`src/rtl/rx_wb_reader.sv`:
```
// Purpose: pulls I, Q and packed-high words of each receiver sample into a ping-pong buffer RAM.
// Latency: selects assert 1 cycle after the trigger; each captured word is written 1 cycle after its select.
// Backpressure: none; triggers arriving while a sample is in flight are dropped and flagged as overrun.
module rx_wb_reader #(
    parameter int unsigned NSAMP  = 512,
    parameter int unsigned ADDR_W = 12
) (
    input  logic              adc_clk,
    input  logic              reset_n,
    input  logic              enable,
    input  logic              wb_mode,
    input  logic              rx_avail_A,
    input  logic              rx_avail_wb_A,
    input  logic [15:0]       rx_dout_A,
    output logic              rd_getI,
    output logic              rd_getQ,
    output logic              rd_getWB,
    output logic              wr_en,
    output logic [ADDR_W-1:0] wr_addr,
    output logic [15:0]       wr_data,
    output logic              buf_ready,
    output logic              buf_half,
    output logic              overrun,
    input  logic              overrun_clr
);

    // Words per buffer half, and the index of the last word in a half.
    localparam logic [ADDR_W-1:0] HALF_WORDS = ADDR_W'(3 * NSAMP);
    localparam logic [ADDR_W-1:0] LAST_WORD  = ADDR_W'(3 * NSAMP - 1);

    typedef enum logic [1:0] {
        IDLE = 2'd0,
        GI   = 2'd1,
        GQ   = 2'd2,
        GH   = 2'd3
    } state_t;

    state_t            state;
    state_t            state_nxt;

    logic              wb_mode_l;
    logic              en_prev;
    logic              trig;
    logic              accept;
    logic              ovr_set;
    logic              capture;
    logic              half_done;
    logic              restart;
    logic [ADDR_W-1:0] word_count;
    logic              fill_half;
    logic              get_i_nxt;
    logic              get_q_nxt;
    logic              get_wb_nxt;

    // Trigger source follows the mode latched while idle; counters restart on an enable rising edge while idle.
    always_comb begin
        trig      = wb_mode_l ? rx_avail_wb_A : rx_avail_A;
        capture   = (state != IDLE);
        half_done = capture && (word_count == LAST_WORD);
        restart   = (state == IDLE) && enable && !en_prev;
    end

    // Next-state and next-select decode. GH is the last select cycle, so a trigger there
    // chains straight into the next sample, which sustains one sample every 3 cycles.
    always_comb begin
        state_nxt  = state;
        accept     = 1'b0;
        ovr_set    = 1'b0;
        get_i_nxt  = 1'b0;
        get_q_nxt  = 1'b0;
        get_wb_nxt = 1'b0;
        case (state)
            IDLE: begin
                if (trig && enable) begin
                    accept    = 1'b1;
                    state_nxt = GI;
                end
            end
            GI: begin
                ovr_set   = trig;
                state_nxt = GQ;
            end
            GQ: begin
                ovr_set   = trig;
                state_nxt = GH;
            end
            GH: begin
                if (trig && enable) begin
                    accept    = 1'b1;
                    state_nxt = GI;
                end else begin
                    state_nxt = IDLE;
                end
            end
            default: state_nxt = IDLE;
        endcase
        get_i_nxt  = (state_nxt == GI);
        get_q_nxt  = (state_nxt == GQ);
        get_wb_nxt = (state_nxt != IDLE) && wb_mode_l;
    end

    // State register.
    always_ff @(posedge adc_clk or negedge reset_n) begin
        if (!reset_n) begin
            state <= IDLE;
        end else begin
            state <= state_nxt;
        end
    end

    // Select lines are registered so they line up exactly with the state they belong to.
    always_ff @(posedge adc_clk or negedge reset_n) begin
        if (!reset_n) begin
            rd_getI  <= 1'b0;
            rd_getQ  <= 1'b0;
            rd_getWB <= 1'b0;
        end else begin
            rd_getI  <= get_i_nxt;
            rd_getQ  <= get_q_nxt;
            rd_getWB <= get_wb_nxt;
        end
    end

    // Mode is only tracked in idle cycles that do not start a sample, so it stays frozen for the whole sample.
    always_ff @(posedge adc_clk or negedge reset_n) begin
        if (!reset_n) begin
            wb_mode_l <= 1'b0;
            en_prev   <= 1'b0;
        end else begin
            en_prev <= enable;
            if ((state == IDLE) && !accept) begin
                wb_mode_l <= wb_mode;
            end
        end
    end

    // Word counter and ping-pong half pointer; a half wraps straight into the other with no handshake.
    always_ff @(posedge adc_clk or negedge reset_n) begin
        if (!reset_n) begin
            word_count <= '0;
            fill_half  <= 1'b0;
        end else if (restart) begin
            word_count <= '0;
            fill_half  <= 1'b0;
        end else if (capture) begin
            if (half_done) begin
                word_count <= '0;
                fill_half  <= ~fill_half;
            end else begin
                word_count <= word_count + 1'b1;
            end
        end
    end

    // Buffer write port: the word selected this cycle is written next cycle; buf_ready rides on the last word of a half.
    always_ff @(posedge adc_clk or negedge reset_n) begin
        if (!reset_n) begin
            wr_en     <= 1'b0;
            wr_addr   <= '0;
            wr_data   <= '0;
            buf_ready <= 1'b0;
            buf_half  <= 1'b0;
        end else begin
            wr_en     <= capture;
            buf_ready <= half_done;
            if (capture) begin
                wr_data <= rx_dout_A;
                wr_addr <= (fill_half ? HALF_WORDS : '0) + word_count;
            end
            if (half_done) begin
                buf_half <= fill_half;
            end
        end
    end

    // Sticky overrun; a new overrun beats a simultaneous clear.
    always_ff @(posedge adc_clk or negedge reset_n) begin
        if (!reset_n) begin
            overrun <= 1'b0;
        end else if (ovr_set) begin
            overrun <= 1'b1;
        end else if (overrun_clr) begin
            overrun <= 1'b0;
        end
    end

endmodule

```
`config.mk`:
```
export PLATFORM = asap7
export DESIGN_NAME = rx_wb_reader
export DESIGN_NICKNAME = d
export VERILOG_FILES = /design/src/rtl/rx_wb_reader.sv
export SDC_FILE = /design/constraint.sdc
export NUM_CORES = 1
export LEC_CHECK = 0
export ABC_AREA = 0
export CORE_MARGIN = 1
export CORE_UTILIZATION = 45
export CORNER = BC
export DETAILED_ROUTE_END_ITERATION = 16
export DONT_BUFFER_PORTS = 1
export GPL_TIMING_DRIVEN = 0
export PLACE_DENSITY = 0.64
export SKIP_LAST_GASP = 1
export SYNTH_ARGS = -nofsm -noshare
export SYNTH_HDL_FRONTEND = slang
export SYNTH_SLANG_ARGS = --single-unit
```
`constraint.sdc`:
```
# times in ps, capacitances in fF
create_clock -name adc_clk -period 190 [get_ports adc_clk]
set_input_delay 19 -clock adc_clk [delete_from_list [all_inputs] [get_ports adc_clk]]
set_output_delay 19 -clock adc_clk [all_outputs]
set_load 3 [all_outputs]
```
======== After elaboration in Yosys (flattened, before gate mapping) ========
Index checks and enable logic that the tools add are counted.
word-level totals
  input bits .............................. 23
  output and inout bits ................... 35
  register bits ........................... 52
  logic and storage cells ................. 56
cells by class
  bitwise logic cells ..................... 1
  multiplexer cells ....................... 16
  equal/unequal tests ..................... 6
  $add $sub $neg .......................... 2
  reduce and logical (&&, ||, !) cells .... 17
operator list
  operator                                                                  number
  12-bit two-way mux                                                        3
  11-bit by 12-bit adder with 12-bit output                                 1
  12-bit by 1-bit adder with 12-bit output (second input constant)          1
  12-bit by 11-bit equality test with 1-bit output (second input constant)  1
  11-bit two-way mux                                                        1
  1-bit two-way mux                                                         10
  2-bit nonzero test                                                        5
  2-bit one-hot mux with 4 select lines                                     1
  2-bit equality test (second input constant)                               3
  1-bit logical AND                                                         6
  2-bit by 1-bit equality test with 1-bit output (second input constant)    2
  2-bit OR reduction                                                        2
  1-bit logical NOT                                                         2
  2-bit logical NOT                                                         1
  2-bit two-way mux                                                         1
  2-bit AND reduction                                                       1
  1-bit inverter                                                            1

======== Depth between registers and ports, before layout ========
Gate-level depths: netlist of the first run.
  word-level depth ........................ 6
  gate-level depth with buffers ........... 6

======== Worst setup path before layout of the first run ========
No wires, ideal clock.
  path type ............................... register to register
  start ................................... reg state[0]
  end ..................................... reg wr_addr[1]
  path buffers ............................ 3
  data required time ...................... 175.3 ps
  arrival time ............................ 182.9 ps
  clock period less this slack ............ 197.5 ps
  path slack .............................. -7.5 ps
  stages on the path, launching flop included .. 7
  cell sequence ........................... DFFASRHQNx1 > AND2x2 > BUFx2 > INVx1 > BUFx2 > BUFx2 > OA21x2
on the way
  word-level cells in the longest chain between the ends .. 1
ends and longest elaborated chain
  what                      line  source
  start: declaration        38    state_t state;
  start signal: assignment  107   state <= state_nxt;
  2-bit nonzero test        58    capture = (state != IDLE);
  net capture               46    logic capture;
  end signal: assignment    168   wr_addr <= (fill_half ? HALF_WORDS : '0) + word_count;
  end: declaration          19    output logic [ADDR_W-1:0] wr_addr,
The timed path passes the listed nets, and every way through them passes these cells.
A chain may end at the register's enable or synchronous reset.

======== Final worst setup path of the first run ========
  start ................................... reg word_count[5]
  end ..................................... reg word_count[9]
on the way
  word-level cells in the longest chain between the ends .. 5
ends and longest elaborated chain
  what                                                                                              line  source
  start: declaration                                                                                49    logic [ADDR_W-1:0] word_count;
  start signal: assignment                                                                          150   word_count <= word_count + 1'b1;
  parallel branches: the longest is 2 deep, another holds 12-bit by 1-bit adder with 12-bit output  -
  12-bit two-way mux *                                                                              146   if (half_done) begin
  12-bit two-way mux *                                                                              145   end else if (capture) begin
  12-bit two-way mux *                                                                              142   end else if (restart) begin
Every way passes the cells marked *. The select of a mux whose other input is x is not followed.

==> key figures, run 1 <==
Run status
  – Run status: complete, no violations

Setup path
  – Startpoint Class: register
  – Kind of capture point of the worst setup path: register
  – Endpoint of the worst-slack reg-to-reg timing path: word_count[9]
  – Largest incremental delay on the critical path: 48 ps
  – Arr. time, crit path: 231 ps
  – Data required time of the worst path: 235 ps
  – Cell chain of the critical path: BUFx6f -> OR4x2 -> OR5x2 -> OA21x2 -> OA211x2
  – Max FO, Critical Path: 5
  – Cell with the largest stage delay on the worst path: DFFASRHQNx1_ASAP7_75t_R
  – Origin of the critical flop-to-flop path: word_count[5]
  – Worst Reg-to-Reg Cells: 5
  – Register-to-register setup slack: 3 ps
  – Path type of the worst setup path: reg -> reg

Global route
  – Pin count of the biggest net entering global routing: 53
  – Global-route wire length before repair: between 1 and 1.5 mm
  – Global Route Usage Sum: 0.0732
  – Via count of the first global-routing pass: 2461
  – Total congestion overflow: 0

Route
  – Antenna viol nets, final: 0
  – M4 wire length: 55 µm
  – M2 routed wirelength after detailed routing: 252 µm
  – WL final: 691 µm
  – Routed wl M3: 353 µm
  – Average routed wire per standard cell: 1.57 µm
  – Count of TritonRoute iterations in the first routing pass: 2
  – Remaining DRCs: 0
  – Vias per cell: 5.74
  – Detailed-route via count: 2531
  – Drt first-iter violations: 64

Placement
  – Placed inst area: a little under 40 µm²
  – Count of buffers from port buffering: 0
  – Post-detailed-placement half-perimeter wirelength: ~440 µm
  – Placer congestion estimate: 0.502

STA
  – Fin. Hold Viols: 0
  – Clock period minus final worst setup slack: 187 ps
  – Final worst clock skew: 5.10 ps
  – Tightest slew margin relative to the limit: 0.464
  – Setup repair after global routing missed its margin: false
  – Top achievable clock speed: 5.35 GHz
  – Number of pins with negative max-slew slack in the final report: 0
  – Transition time at the pin with the least slew margin: between 150 and 200 ps
  – Final number of setup-violating endpoints: 0
  – Tcrit/Tclk final: 0.983

Clock network
  – Clock-pin slew on the worst setup and hold paths: 38 ps
  – CTS H-Tree Depth: 2
  – CTS Root Buffer Type: BUFx2_ASAP7_75t_R
  – Max Buffers Root-to-Sink: 2
  – TritonCTS clock tree: done
  – TritonCTS sink count: between 50 and 60
  – Number of buffers inserted during clock tree synthesis: 5
  – Clock latency on the worst-skew pair: 44 ps

Layout
  – Post-synthesis to final-layout area growth: 30.9%
  – Share of cells above drive strength 1: 0.411
  – Post-route standard cell area excluding fillers: 46.4 µm²
  – Number of diodes added for antenna fixing: 0
  – Number of nets in the layout: 399

Power and ir drop
  – Internal power: 0.00107 W
  – Combinational fraction of design power: 0.530
  – Fraction of power consumed by sequential logic: 0.358
  – Leakage power total: 22.4 nW
  – P per Cell Area: 39100 mW/mm²
  – Power share of the clock group: 0.112
  – Net switching power: 0.000742 W
  – Largest vdd supply drop: 9910 µV
  – Proportion of total power due to net switching: 0.409
  – Total chip power: 0.00181 W

Die
  – Die width: 10.9 µm
  – Chip Height: 10.9 µm
  – Total die area: roughly 120 µm²
  – Row Count: 32
  – Starting density of the core: 0.466
  – # IOs: 58
  – Floorplan core area: 76.0 µm²

Logic synthesis
  – Synth Warn #: 1
  – Sequential cell area fraction in the yosys report: 0.556
  – Number of instances in the synthesized netlist: around 240
  – Register bit count reported by yosys: 52
  – Count of unique library cells instantiated by Yosys: 28
  – Mean cell area of the mapped netlist: 0.147 µm²
  – Cell area after synthesis: 35.4 µm²

Flow run
  – Number of max-capacitance violations reported: 0

Worst hold path
  – Classification of the worst-slack hold path: in -> async
## worst max path at each step
| stage | startpoint | to | slack (ps) | cells after the start |
|---|---|---|---|---|
| 6_report | word_count[5] | word_count[9] | 3 | 5 |
| 3_3_place_gp | state[0] | wr_addr[8] | -13 | 6 |
| 4_1_cts | word_count[4] | word_count[9] | 0.02 | 6 |
| 3_5_place_dp | state[0] | wr_addr[8] | -14 | 6 |
| 5_1_grt | word_count[5] | word_count[9] | 0.6 | 5 |
| 2_1_floorplan | word_count[5] | word_count[9] | 0.4 | 5 |
## flip-flops by register name, summed over array words and instances, names as in the netlist
name,flops
wr_data,16
word_count,12
wr_addr,12
state,2
buf_half,1
buf_ready,1
en_prev,1
fill_half,1
overrun,1
rd_getI,1
rd_getQ,1
rd_getWB,1
wb_mode_l,1
wr_en,1
## layout by cell type, fill, tap and decap left out
cell,instances
NOR2x1_ASAP7_75t_R,9
OR2x2_ASAP7_75t_R,4
AND3x1_ASAP7_75t_R,5
OR5x1_ASAP7_75t_R,1
OA211x2_ASAP7_75t_R,1
MAJx2_ASAP7_75t_R,1
OAI21x1_ASAP7_75t_R,6
BUFx4f_ASAP7_75t_R,1
INVx1_ASAP7_75t_R,44
CKINVDCx6p67_ASAP7_75t_R,1
OR5x2_ASAP7_75t_R,1
AO21x1_ASAP7_75t_R,30
OR3x1_ASAP7_75t_R,5
NOR3x1_ASAP7_75t_R,1
BUFx2_ASAP7_75t_R,72
AND4x1_ASAP7_75t_R,1
OR3x4_ASAP7_75t_R,2
DFFASRHQNx1_ASAP7_75t_R,52
AOI21x1_ASAP7_75t_R,2
BUFx6f_ASAP7_75t_R,2
AO22x1_ASAP7_75t_R,1
INVx3_ASAP7_75t_R,1
XNOR2x2_ASAP7_75t_R,3
OR4x2_ASAP7_75t_R,2
OR4x1_ASAP7_75t_R,1
INVx4_ASAP7_75t_R,1
BUFx3_ASAP7_75t_R,18
AND2x2_ASAP7_75t_R,26
NAND2x1_ASAP7_75t_R,11
TIEHIx1_ASAP7_75t_R,52
OAI22x1_ASAP7_75t_R,1
OA21x2_ASAP7_75t_R,18
INVx5_ASAP7_75t_R,1
## stage by stage
step / setup TNS [ps] / utilization / hold slack, ps / setup slack, ps / cells
2_1_floorplan: 0 / - / 2.10 / 0.365 / 292
3_3_place_gp: -241 / 0.520 / 3.19 / -12.8 / 356
3_5_place_dp: -251 / 0.520 / 3.21 / -13.7 / 356
4_1_cts: 0 / 0.604 / 0.706 / 0.0182 / 436
5_1_grt: 0 / 0.610 / 4.53 / 0.595 / 441
6_report: 0 / 0.610 / 1.27 / 3.19 / 441
## cell type report
| cell class | instances | area (µm²) |
|---|---|---|
| sequential | 52 | 19.7 |
| timing repair buffer | 78 | 5.96 |
| multi-input combinational | 132 | 12.8 |
| fill | 396 | 29.7 |
| clock buffer | 5 | 0.365 |
| tie | 52 | 2.27 |
| inverter | 45 | 2.00 |
| clock inverter | 3 | 0.539 |
| tap | 64 | 1.87 |
| buffer | 10 | 0.904 |
## power by group through the flow
stage / registers (W) / logic (W) / clock network (W)
after floorplan: 0.000672 / 0.000728 / 0
after global placement: 0.000679 / 0.000792 / 0
after detailed placement: 0.000681 / 0.000798 / 0
after CTS: 0.000647 / 0.000945 / 0.000206
after global routing: 0.000655 / 0.00100 / 0.000217
final: 0.000649 / 0.000962 / 0.000203
## critical path: cells and delay by family, from the launching register on
kind                   cells  cell delay (ps)
AND/OR/NAND/NOR            2               75
flip-flops                 1               48
AO/OA/AOI/OAI              2               48
buffers and inverters      1               16
## synthesized netlist by cell type
master                   count  area [µm²]
AND4x1_ASAP7_75t_R           1       0.102
OR2x2_ASAP7_75t_R            4       0.350
OA21x2_ASAP7_75t_R          18        1.84
OR4x1_ASAP7_75t_R            2       0.204
TIEHIx1_ASAP7_75t_R          1      0.0437
NOR2x1_ASAP7_75t_R           9       0.787
OR5x1_ASAP7_75t_R            1       0.117
OAI21x1_ASAP7_75t_R          6       0.700
AOI21x1_ASAP7_75t_R          2       0.233
OR4x2_ASAP7_75t_R            1       0.117
OR3x4_ASAP7_75t_R            2       0.262
BUFx3_ASAP7_75t_R            1      0.0875
AND3x1_ASAP7_75t_R           5       0.437
OAI22x1_ASAP7_75t_R          1       0.146
AO21x1_ASAP7_75t_R          30        2.62
DFFASRHQNx1_ASAP7_75t_R     52        19.7
INVx1_ASAP7_75t_R           45        1.97
NAND2x1_ASAP7_75t_R         11       0.962
AND2x2_ASAP7_75t_R          26        2.27
AO22x1_ASAP7_75t_R           1       0.131
BUFx2_ASAP7_75t_R            8       0.583
MAJx2_ASAP7_75t_R            1       0.131
BUFx6f_ASAP7_75t_R           2       0.292
OA211x2_ASAP7_75t_R          1       0.117
OR3x1_ASAP7_75t_R            5       0.437
NOR3x1_ASAP7_75t_R           1       0.160
OR5x2_ASAP7_75t_R            1       0.131
XNOR2x2_ASAP7_75t_R          3       0.481
## routing by layer
| layer | up-vias | GRT usage | share of wire |
|---|---|---|---|
| M1 | 973 | - | - |
| M2 | 1393 | 0.157 | 0.36 |
| M3 | 132 | 0.155 | 0.51 |
| M4 | 33 | 0.0211 | 0.080 |
| M5 | 0 | 0.0229 | 0.042 |
| M6 | 0 | 0 | 0 |
| M7 | - | 0 | 0 |
## cell families (layout without fill, tap and decap cells)
family | Yosys count | count (layout) | share of synthesized area
AND/OR/NAND/NOR | 69 | 69 | 0.179
AO/OA/AOI/OAI | 59 | 59 | 0.163
buffers and inverters | 56 | 141 | 0.0827
flip-flops | 52 | 52 | 0.556
XOR/XNOR | 3 | 3 | 0.0136
adder cells (fa/ha/maj) | 1 | 1 | 0.00370
other | 1 | 52 | 0.00123
## what timing repair did
item,4_1_cts,5_1_grt
hold buffers,62,1
endpoints found under the hold margin,76,1
pin swaps,3,1
setup buffers,10,5
gates resized for setup,3,4
gates cloned,0,0
endpoints found under the setup margin,32,22
(Power assumes the default switching activity.)
==> run 2, diff against run 1 <==
ABC_AREA = 1   (was 0)
PLACE_DENSITY = 0.72   (was 0.64)
==> run 2 against run 1 <==
Net effect: count of clock-buffer cells in the layout unchanged; first-iteration DRC count increased by 58%; fmax up 4.7%; area after synthesis up 6.3%; total power rose by 3.7%; sequential power increased by 9.6%; clock power hardly changed; combinational power up 0.5%; via count shrank 2.3%; core utilization is 2.5 points lower; critical endpoint is now word_count[4]; largest cell class unchanged.
==> key figures, run 2 <==
Clock network
  – Clock latency on the worst-skew pair: 45 ps (about the same)
  – Number of buffers inserted during clock tree synthesis: 5 (unchanged)
  – CTS-repair resized insts: 0 (-3)
  – CTS Root Buffer Type: BUFx2_ASAP7_75t_R
  – TritonCTS sink count: 52 (unchanged)
  – Max Buffers Root-to-Sink: 2 (unchanged)
  – Clock-pin slew on the worst setup and hold paths: 40 ps (+2 ps)
  – CTS H-Tree Depth: 2 (unchanged)
  – TritonCTS clock tree: done

Setup path
  – Register-to-register setup slack: 12 ps (+8 ps)
  – Startpoint Class: register
  – Endpoint of the worst-slack reg-to-reg timing path: word_count[4]
  – Max FO, Critical Path: 10 (+5)
  – Cell chain of the critical path: NAND2x2 -> BUFx12f -> NOR2x2 -> INVx4 -> AO21x1 -> AND2x4
  – Category of cells accounting for the largest share of critical-path delay: flip-flops
  – Worst Reg-to-Reg Cells: 6 (+1)
  – Largest incremental delay on the critical path: 63 ps (+15 ps)
  – Buf/Inv on CP: 2 (+1)
  – Arr. time, crit path: 212 ps (-19 ps)
  – Kind of capture point of the worst setup path: register
  – Origin of the critical flop-to-flop path: state[0]
  – Cell with the largest stage delay on the worst path: DFFASRHQNx1_ASAP7_75t_R
  – Data required time of the worst path: 224 ps (-11 ps)
  – Path type of the worst setup path: reg -> reg

Route
  – Drt first-iter violations: 101 (+58%)
  – Routed wl M3: 346 µm (-2.0%)
  – Average routed wire per standard cell: 1.49 µm (-4.8%)
  – Count of TritonRoute iterations in the first routing pass: 3 (+1)
  – Vias per cell: 5.48 (-4.5%)
  – Detailed-route via count: 2473 (-2.3%)
  – Antenna viol nets, final: 0 (unchanged)
  – Remaining DRCs: 0 (unchanged)
  – M4 wire length: 72 µm (+31%)
  – M2 routed wirelength after detailed routing: 229 µm (-9.1%)
  – WL final: 673 µm (-2.6%)

Layout
  – Filler instances: 404 (+2.0%)
  – Most common cell after layout, fill and taps aside: BUFx2_ASAP7_75t_R
  – Highest-count cells in the layout ignoring fill and taps: BUFx2_ASAP7_75t_R, INVx1_ASAP7_75t_R, DFFASRHQNx1_ASAP7_75t_R, TIEHIx1_ASAP7_75t_R, NOR2x1_ASAP7_75t_R
  – Post-synthesis to final-layout area growth: 25.6%
  – Biggest registers after layout: wr_data x16, word_count x12, wr_addr x12
  – Post-layout utilization of the core: 0.585 (-0.0245)
  – Share of cells above drive strength 1: 0.301 (-0.110)
  – Number of diodes added for antenna fixing: 0 (unchanged)
  – Sequential standard cell area: 19.7 µm² (unchanged)
  – Number of nets in the layout: 407 (+2.0%)
  – Number of flip-flops in the largest register: 16 (unchanged)
  – Post-route standard cell area excluding fillers: 47.3 µm² (+2.0%)
  – Footprint of the multi-input gates: 14.3 µm² (+12%)
  – Reg with most FFs: wr_data

Power and ir drop
  – Proportion of total power due to net switching: 0.442 (+0.0324)
  – Power share of the clock group: 0.108 (-0.004)
  – Internal power: 0.00105 W (-2.0%)
  – Combinational fraction of design power: 0.514 (-0.016)
  – Fraction of power consumed by sequential logic: 0.378 (+0.020)
  – Largest vdd supply drop: 8080 µV (-18%)
  – Leakage power total: 20.6 nW (-8.0%)
  – P per Cell Area: 39700 mW/mm² (+1.6%)
  – Net switching power: 0.000830 W (+12%)

Logic synthesis
  – Leading cell types by count after synthesis: INVx1_ASAP7_75t_R, DFFASRHQNx1_ASAP7_75t_R, NOR2x1_ASAP7_75t_R
  – Mean cell area of the mapped netlist: 0.143 µm² (-2.6%)
  – Leading register cell type out of synthesis: DFFASRHQNx1_ASAP7_75t_R
  – Number of instances in the synthesized netlist: 263 (+9.1%)
  – Synth Warn #: 1 (unchanged)
  – FFs w/ async S/R, synth: 1.00 (unchanged)
  – Cell area after synthesis: 37.7 µm² (+6.3%)
  – Top cell type's share of synthesized area: 0.523 (-0.0330)
  – Count of unique library cells instantiated by Yosys: 29 (+3.6%)
  – Register bit count reported by yosys: 52 (unchanged)
  – Cell types occupying the most area after synthesis: DFFASRHQNx1_ASAP7_75t_R, NOR2x1_ASAP7_75t_R, AO21x1_ASAP7_75t_R
  – Most used standard cell by instance count after synthesis: INVx1_ASAP7_75t_R
  – Sequential cell area fraction in the yosys report: 0.523 (-0.0330)
  – Largest area contributor in the synthesized netlist: DFFASRHQNx1_ASAP7_75t_R

Die
  – # IOs: 58 (unchanged)
  – Row Count: 33 (+3.1%)
  – Die width: 11.1 µm (+2.5%)
  – Total die area: 124 µm² (+5.1%)
  – Starting density of the core: 0.466 (about the same)
  – Floorplan core area: 80.8 µm² (+6.3%)
  – Chip Height: 11.1 µm (+2.5%)

STA
  – Tightest slew margin relative to the limit: 0.487 (+0.0226)
  – Transition time at the pin with the least slew margin: 164 ps (-7.24 ps)
  – Setup repair after global routing missed its margin: false
  – Clock period minus final worst setup slack: 178 ps (-8.34 ps)
  – Hold_ws: 1.92 ps (+0.650 ps)
  – Final number of setup-violating endpoints: 0 (unchanged)
  – Number of pins with negative max-slew slack in the final report: 0 (unchanged)
  – Worst Slack Setup Final: 11.5 ps (+8.34 ps)
  – Top achievable clock speed: 5.60 GHz (+4.7%)
  – Tcrit/Tclk final: 0.939 (-0.0439)
  – Fin. Hold Viols: 0 (unchanged)
  – Final worst clock skew: 5.81 ps (+0.704 ps)
  – Aggregate negative setup slack: 0 ps (unchanged)

Run status
  – Run status: complete, no violations

Global route
  – Global Route Usage Sum: 0.0688 (-0.00443)
  – Pin count of the biggest net entering global routing: 53 (unchanged)
  – Via count of the first global-routing pass: 2512 (+2.1%)
  – Total congestion overflow: 0 (unchanged)
  – Global-route wire length before repair: 1.12 mm (-1.9%)

Placement
  – Post-detailed-placement half-perimeter wirelength: 470 µm (+6.8%)
  – Count of buffers from port buffering: 0 (unchanged)
  – Post-placement worst setup slack: 17.7 ps (+31.4 ps)
  – Placer congestion estimate: 0.495 (-1.3%)
  – Placed inst area: 41.8 µm² (+5.7%)

Flow run
  – Number of max-capacitance violations reported: 0 (unchanged)

Worst hold path
  – Classification of the worst-slack hold path: in -> async
## run 2: cell types whose count changed in the layout (fill, tap and decap cells not counted), sizes merged, moves of 4 or more
cell / before / now
OR3: 7 / 0
OA21: 18 / 8
NAND2: 11 / 24
BUF: 93 / 75
NOR2: 9 / 52
AND2: 26 / 7
INV: 47 / 61
OR2: 4 / 0
## run 2: routing by layer
metal  global-route usage  vias to the layer above  part of all wire
M1                      -                      969                 -
M6                      0                        0                 0
M7                      0                        -                 0
M4                 0.0206                       32              0.11
M3                  0.151                      122              0.51
M2                  0.142                     1350              0.34
M5                 0.0197                        0             0.037
## run 2: what timing repair did
action                    4_1_cts  5_1_grt
hold buffers                   63        0
hold endpoints to repair       73        0
setup buffers                   0        0
## run 2: stage by stage
stage,power (W),instances
floorplan,0.00149,314
global placement,0.00155,380
detailed placement,0.00156,380
CTS,0.00188,451
global route,0.00195,451
finish,0.00188,451
## run 2: worst max-delay path by stage
stage          depth (start not counted)  slack, ps            end     start
2_1_floorplan                          6         27  word_count[4]  state[0]
4_1_cts                                6         12  word_count[4]  state[0]
6_report                               6         12  word_count[4]  state[0]
5_1_grt                                6          6  word_count[4]  state[0]
3_5_place_dp                           6         18  word_count[4]  state[0]
3_3_place_gp                           6         17  word_count[4]  state[0]
## run 2: logic make-up (layout without fill, tap and decap cells)
logic type,Yosys count,after routing,share of synthesized area
DFF,52,52,0.523
and+or+nand+nor,89,89,0.233
buffers and inverters,66,137,0.0956
adders and majority gates,1,1,0.00348
xor gates and xnor gates,3,3,0.0128
other,1,52,0.00116
AOI/OAI and AO/OA,51,51,0.130
## run 2: area by class of cell
type	count	share of cell area
plain buffers	7	0.0188
clock buffers	5	0.00770
clock inverters	3	0.0114
inverters	59	0.0573
multi-input cells	144	0.302
flip-flops and latches	52	0.417
well taps	66	0.0407
tie cells	52	0.0481
repair buffers	63	0.0971
## run 2: worst register-to-register path: stages, from the launching register on
cell and delay, ps:
DFFASRHQNx1_ASAP7_75t_R 63, NAND2x2_ASAP7_75t_R 24, BUFx12f_ASAP7_75t_R 20, NOR2x2_ASAP7_75t_R 19, INVx4_ASAP7_75t_R 14, AO21x1_ASAP7_75t_R 17
AND2x4_ASAP7_75t_R 13
## run 2: power by group through the flow
| stage | Combinational (W) | Clock (W) | Sequential [W] |
|---|---|---|---|
| after global placement | 0.000834 | 0 | 0.000718 |
| after global routing | 0.00101 | 0.000217 | 0.000722 |
| after CTS | 0.000967 | 0.000208 | 0.000710 |
| final | 0.000967 | 0.000203 | 0.000711 |
| after floorplan | 0.000775 | 0 | 0.000711 |
| after detailed placement | 0.000841 | 0 | 0.000721 |
==> run 3, diff against run 2 <==
GPL_TIMING_DRIVEN = not set   (was 0)
PLACE_DENSITY = 0.7   (was 0.72)
clock period = 170 ps   (was 190 ps; I/O delays follow)
==> run 3 against run 2 <==
Net effect: non-clock buffer count increased by 2; register-to-register slack got worse by 7 ps; total power increased by 5.3%; fmax increased by 8.2%; highest routed layer unchanged.
==> key figures, run 3 (same netlist as run 2, synthesis figures left out) <==
Die
  – Starting density of the core: 0.466 (unchanged)
  – # IOs: 58 (unchanged)
  – Row Count: 33 (unchanged)
  – Total die area: 124 µm² (unchanged)
  – Die width: 11.1 µm (unchanged)
  – Chip Height: 11.1 µm (unchanged)
  – Floorplan core area: 80.8 µm² (unchanged)

Setup path
  – Data required time of the worst path: 200 ps (-23 ps)
  – CP dominant cell by count: NOR2x1_ASAP7_75t_R
  – Buf/Inv on CP: 0 (-2)
  – Category of cells accounting for the largest share of critical-path delay: simple AND/OR/NAND/NOR gates
  – Cell with the largest stage delay on the worst path: DFFASRHQNx1_ASAP7_75t_R
  – Startpoint Class: register
  – Max FO, Critical Path: 3 (-7)
  – Largest incremental delay on the critical path: 57 ps (-5 ps)
  – Arr. time, crit path: 195 ps (-17 ps)
  – Path type of the worst setup path: reg -> reg
  – Cell chain of the critical path: NOR2x1 -> NAND2x2 -> NOR2x1 -> NAND2x1 -> AND2x2 -> OAI21x1
  – Kind of capture point of the worst setup path: register

Layout
  – Most common cell after layout, fill and taps aside: BUFx2_ASAP7_75t_R
  – Number of flip-flops in the largest register: 16 (unchanged)
  – Highest-count cells in the layout ignoring fill and taps: BUFx2_ASAP7_75t_R, INVx1_ASAP7_75t_R, DFFASRHQNx1_ASAP7_75t_R, TIEHIx1_ASAP7_75t_R, NOR2x1_ASAP7_75t_R
  – Number of diodes added for antenna fixing: 0 (unchanged)
  – Filler instances: 403 (-0.25%)
  – Share of cells above drive strength 1: 0.305 (+0.00361)
  – Reg with most FFs: wr_data
  – Biggest registers after layout: wr_data x16, word_count x12, wr_addr x12
  – Post-synthesis to final-layout area growth: 25.0%
  – Number of nets in the layout: 409 (+0.49%)

Clock network
  – Max Buffers Root-to-Sink: 2 (unchanged)
  – Number of buffers inserted during clock tree synthesis: 5 (unchanged)
  – CTS Root Buffer Type: BUFx2_ASAP7_75t_R
  – Clock-pin slew on the worst setup and hold paths: 39 ps (-2 ps)
  – Clock latency on the worst-skew pair: 44 ps (about the same)
  – CTS-repair resized insts: 0 (unchanged)
  – TritonCTS sink count: 52 (unchanged)
  – CTS H-Tree Depth: 2 (unchanged)
  – TritonCTS clock tree: done

Placement
  – Post-placement worst setup slack: 10.6 ps (-7.10 ps)
  – Placer congestion estimate: 0.500 (+0.99%)
  – Count of buffers from port buffering: 0 (unchanged)
  – Post-detailed-placement half-perimeter wirelength: 447 µm (-5.0%)

STA
  – Transition time at the pin with the least slew margin: 173 ps (+8.73 ps)
  – Number of pins with negative max-slew slack in the final report: 0 (unchanged)
  – Aggregate negative setup slack: 0 ps (unchanged)
  – Final number of setup-violating endpoints: 0 (unchanged)
  – Worst Slack Setup Final: 4.98 ps (-6.54 ps)
  – Fin. Hold Viols: 0 (unchanged)
  – Setup repair after global routing missed its margin: false
  – Tightest slew margin relative to the limit: 0.459 (-0.0273)
  – Final worst clock skew: 5.80 ps (-0.00338 ps)
  – Clock period minus final worst setup slack: 165 ps (-13.5 ps)
  – Top achievable clock speed: 6.06 GHz (+8.2%)
  – Tcrit/Tclk final: 0.971 (+0.0314)

Route
  – Average routed wire per standard cell: 1.45 µm (-3.1%)
  – Detailed-route via count: 2472 (-0.040%)
  – Vias per cell: 5.46 (-0.48%)
  – M4 wire length: 67 µm (-6.9%)
  – Routed wl M3: 318 µm (-8.1%)
  – Antenna viol nets, final: 0 (unchanged)
  – M2 routed wirelength after detailed routing: 253 µm (+10%)
  – Drt first-iter violations: 86 (-15%)
  – Top layer in use: M5
  – Remaining DRCs: 0 (unchanged)
  – WL final: 655 µm (-2.7%)
  – Count of TritonRoute iterations in the first routing pass: 4 (+1)

Global route
  – Total congestion overflow: 0 (unchanged)
  – Global-route wire length before repair: 1.13 mm (+0.81%)
  – Pin count of the biggest net entering global routing: 53 (unchanged)
  – Via count of the first global-routing pass: 2473 (-1.6%)
  – Global Route Usage Sum: 0.0688 (about the same)

Flow run
  – Number of max-capacitance violations reported: 0 (unchanged)

Run status
  – Run status: complete, no violations

Worst hold path
  – Classification of the worst-slack hold path: in -> async

Power and ir drop
  – P per Cell Area: 42000 mW/mm² (+5.8%)
  – Leakage power total: 20.7 nW (+0.42%)
  – Largest vdd supply drop: 10400 µV (+28%)
run 3: changes by cell type in the layout (fill, tap and decap cells not counted):
cell and change:
BUFx6f_ASAP7_75t_R +1, CKINVDCx6p67_ASAP7_75t_R -1, BUFx12f_ASAP7_75t_R -1, BUFx4f_ASAP7_75t_R -2
INVx5_ASAP7_75t_R +2, BUFx3_ASAP7_75t_R +4, INVx4_ASAP7_75t_R -1
run 3: worst register-to-register path: stages, from the launching register on:
cell                     delay [ps]
DFFASRHQNx1_ASAP7_75t_R          57
NOR2x1_ASAP7_75t_R               19
NAND2x2_ASAP7_75t_R              14
NOR2x1_ASAP7_75t_R               20
NAND2x1_ASAP7_75t_R              13
AND2x2_ASAP7_75t_R               19
OAI21x1_ASAP7_75t_R               9
run 3: power breakdown:
group | switching [W] | total [W] | internal (W)
logic | 0.000594 | 0.000967 | 0.000373
registers | 0.000135 | 0.000792 | 0.000656
clock network | 0.000163 | 0.000221 | 0.0000579
run 3: cell type report:
class	instances	area (µm²)	area share
sequential	52	19.7	0.419
multi-input combinational	144	14.3	0.304
timing repair buffer	72	5.48	0.116
inverter	59	2.71	0.0576
tie	52	2.27	0.0483
tap	66	1.92	0.0409
clock buffer	5	0.365	0.00774
clock inverter	3	0.306	0.00650
run 3: metrics by stage:
step | cells | total power [W] | hold WS [ps] | area, µm² | util
after global routing | 453 | 0.00205 | 2.64 | 47.1 | 0.582
after floorplan | 314 | 0.00166 | 0.0965 | 39.9 | -
after global placement | 380 | 0.00170 | 1.20 | 41.7 | 0.515
after detailed placement | 380 | 0.00171 | 1.25 | 41.7 | 0.515
after CTS | 452 | 0.00198 | 4.14 | 47.0 | 0.581
final | 453 | 0.00198 | 0.268 | 47.1 | 0.582
run 3: metal layers:
metal  GRT usage  up-vias
M5        0.0139        0
M3         0.144      116
M2         0.151     1360
M4        0.0258       23
M7             0        -
M6             0        0
M1             -      973
run 3: what timing repair did:
item	in CTS	in global routing
endpoints found under the hold margin	75	0
setup endpoints to repair	0	1
setup buffers	0	1
hold buffers	64	0
run 3: path summary, 6_finish.rpt:
kind,start,endpoint,slack [ps],depth (start not counted)
max reg2reg,word_count[3],word_count[11],5,6
min in group adc_clk,rx_dout_A[13],wr_data[13],5,4
max,word_count[3],word_count[11],5,6
min reg2reg,wr_addr[9],wr_addr[9],39,1
min,reset_n,wr_data[4],0.3,1
max in group asynchronous,reset_n,wb_mode_l,131,1
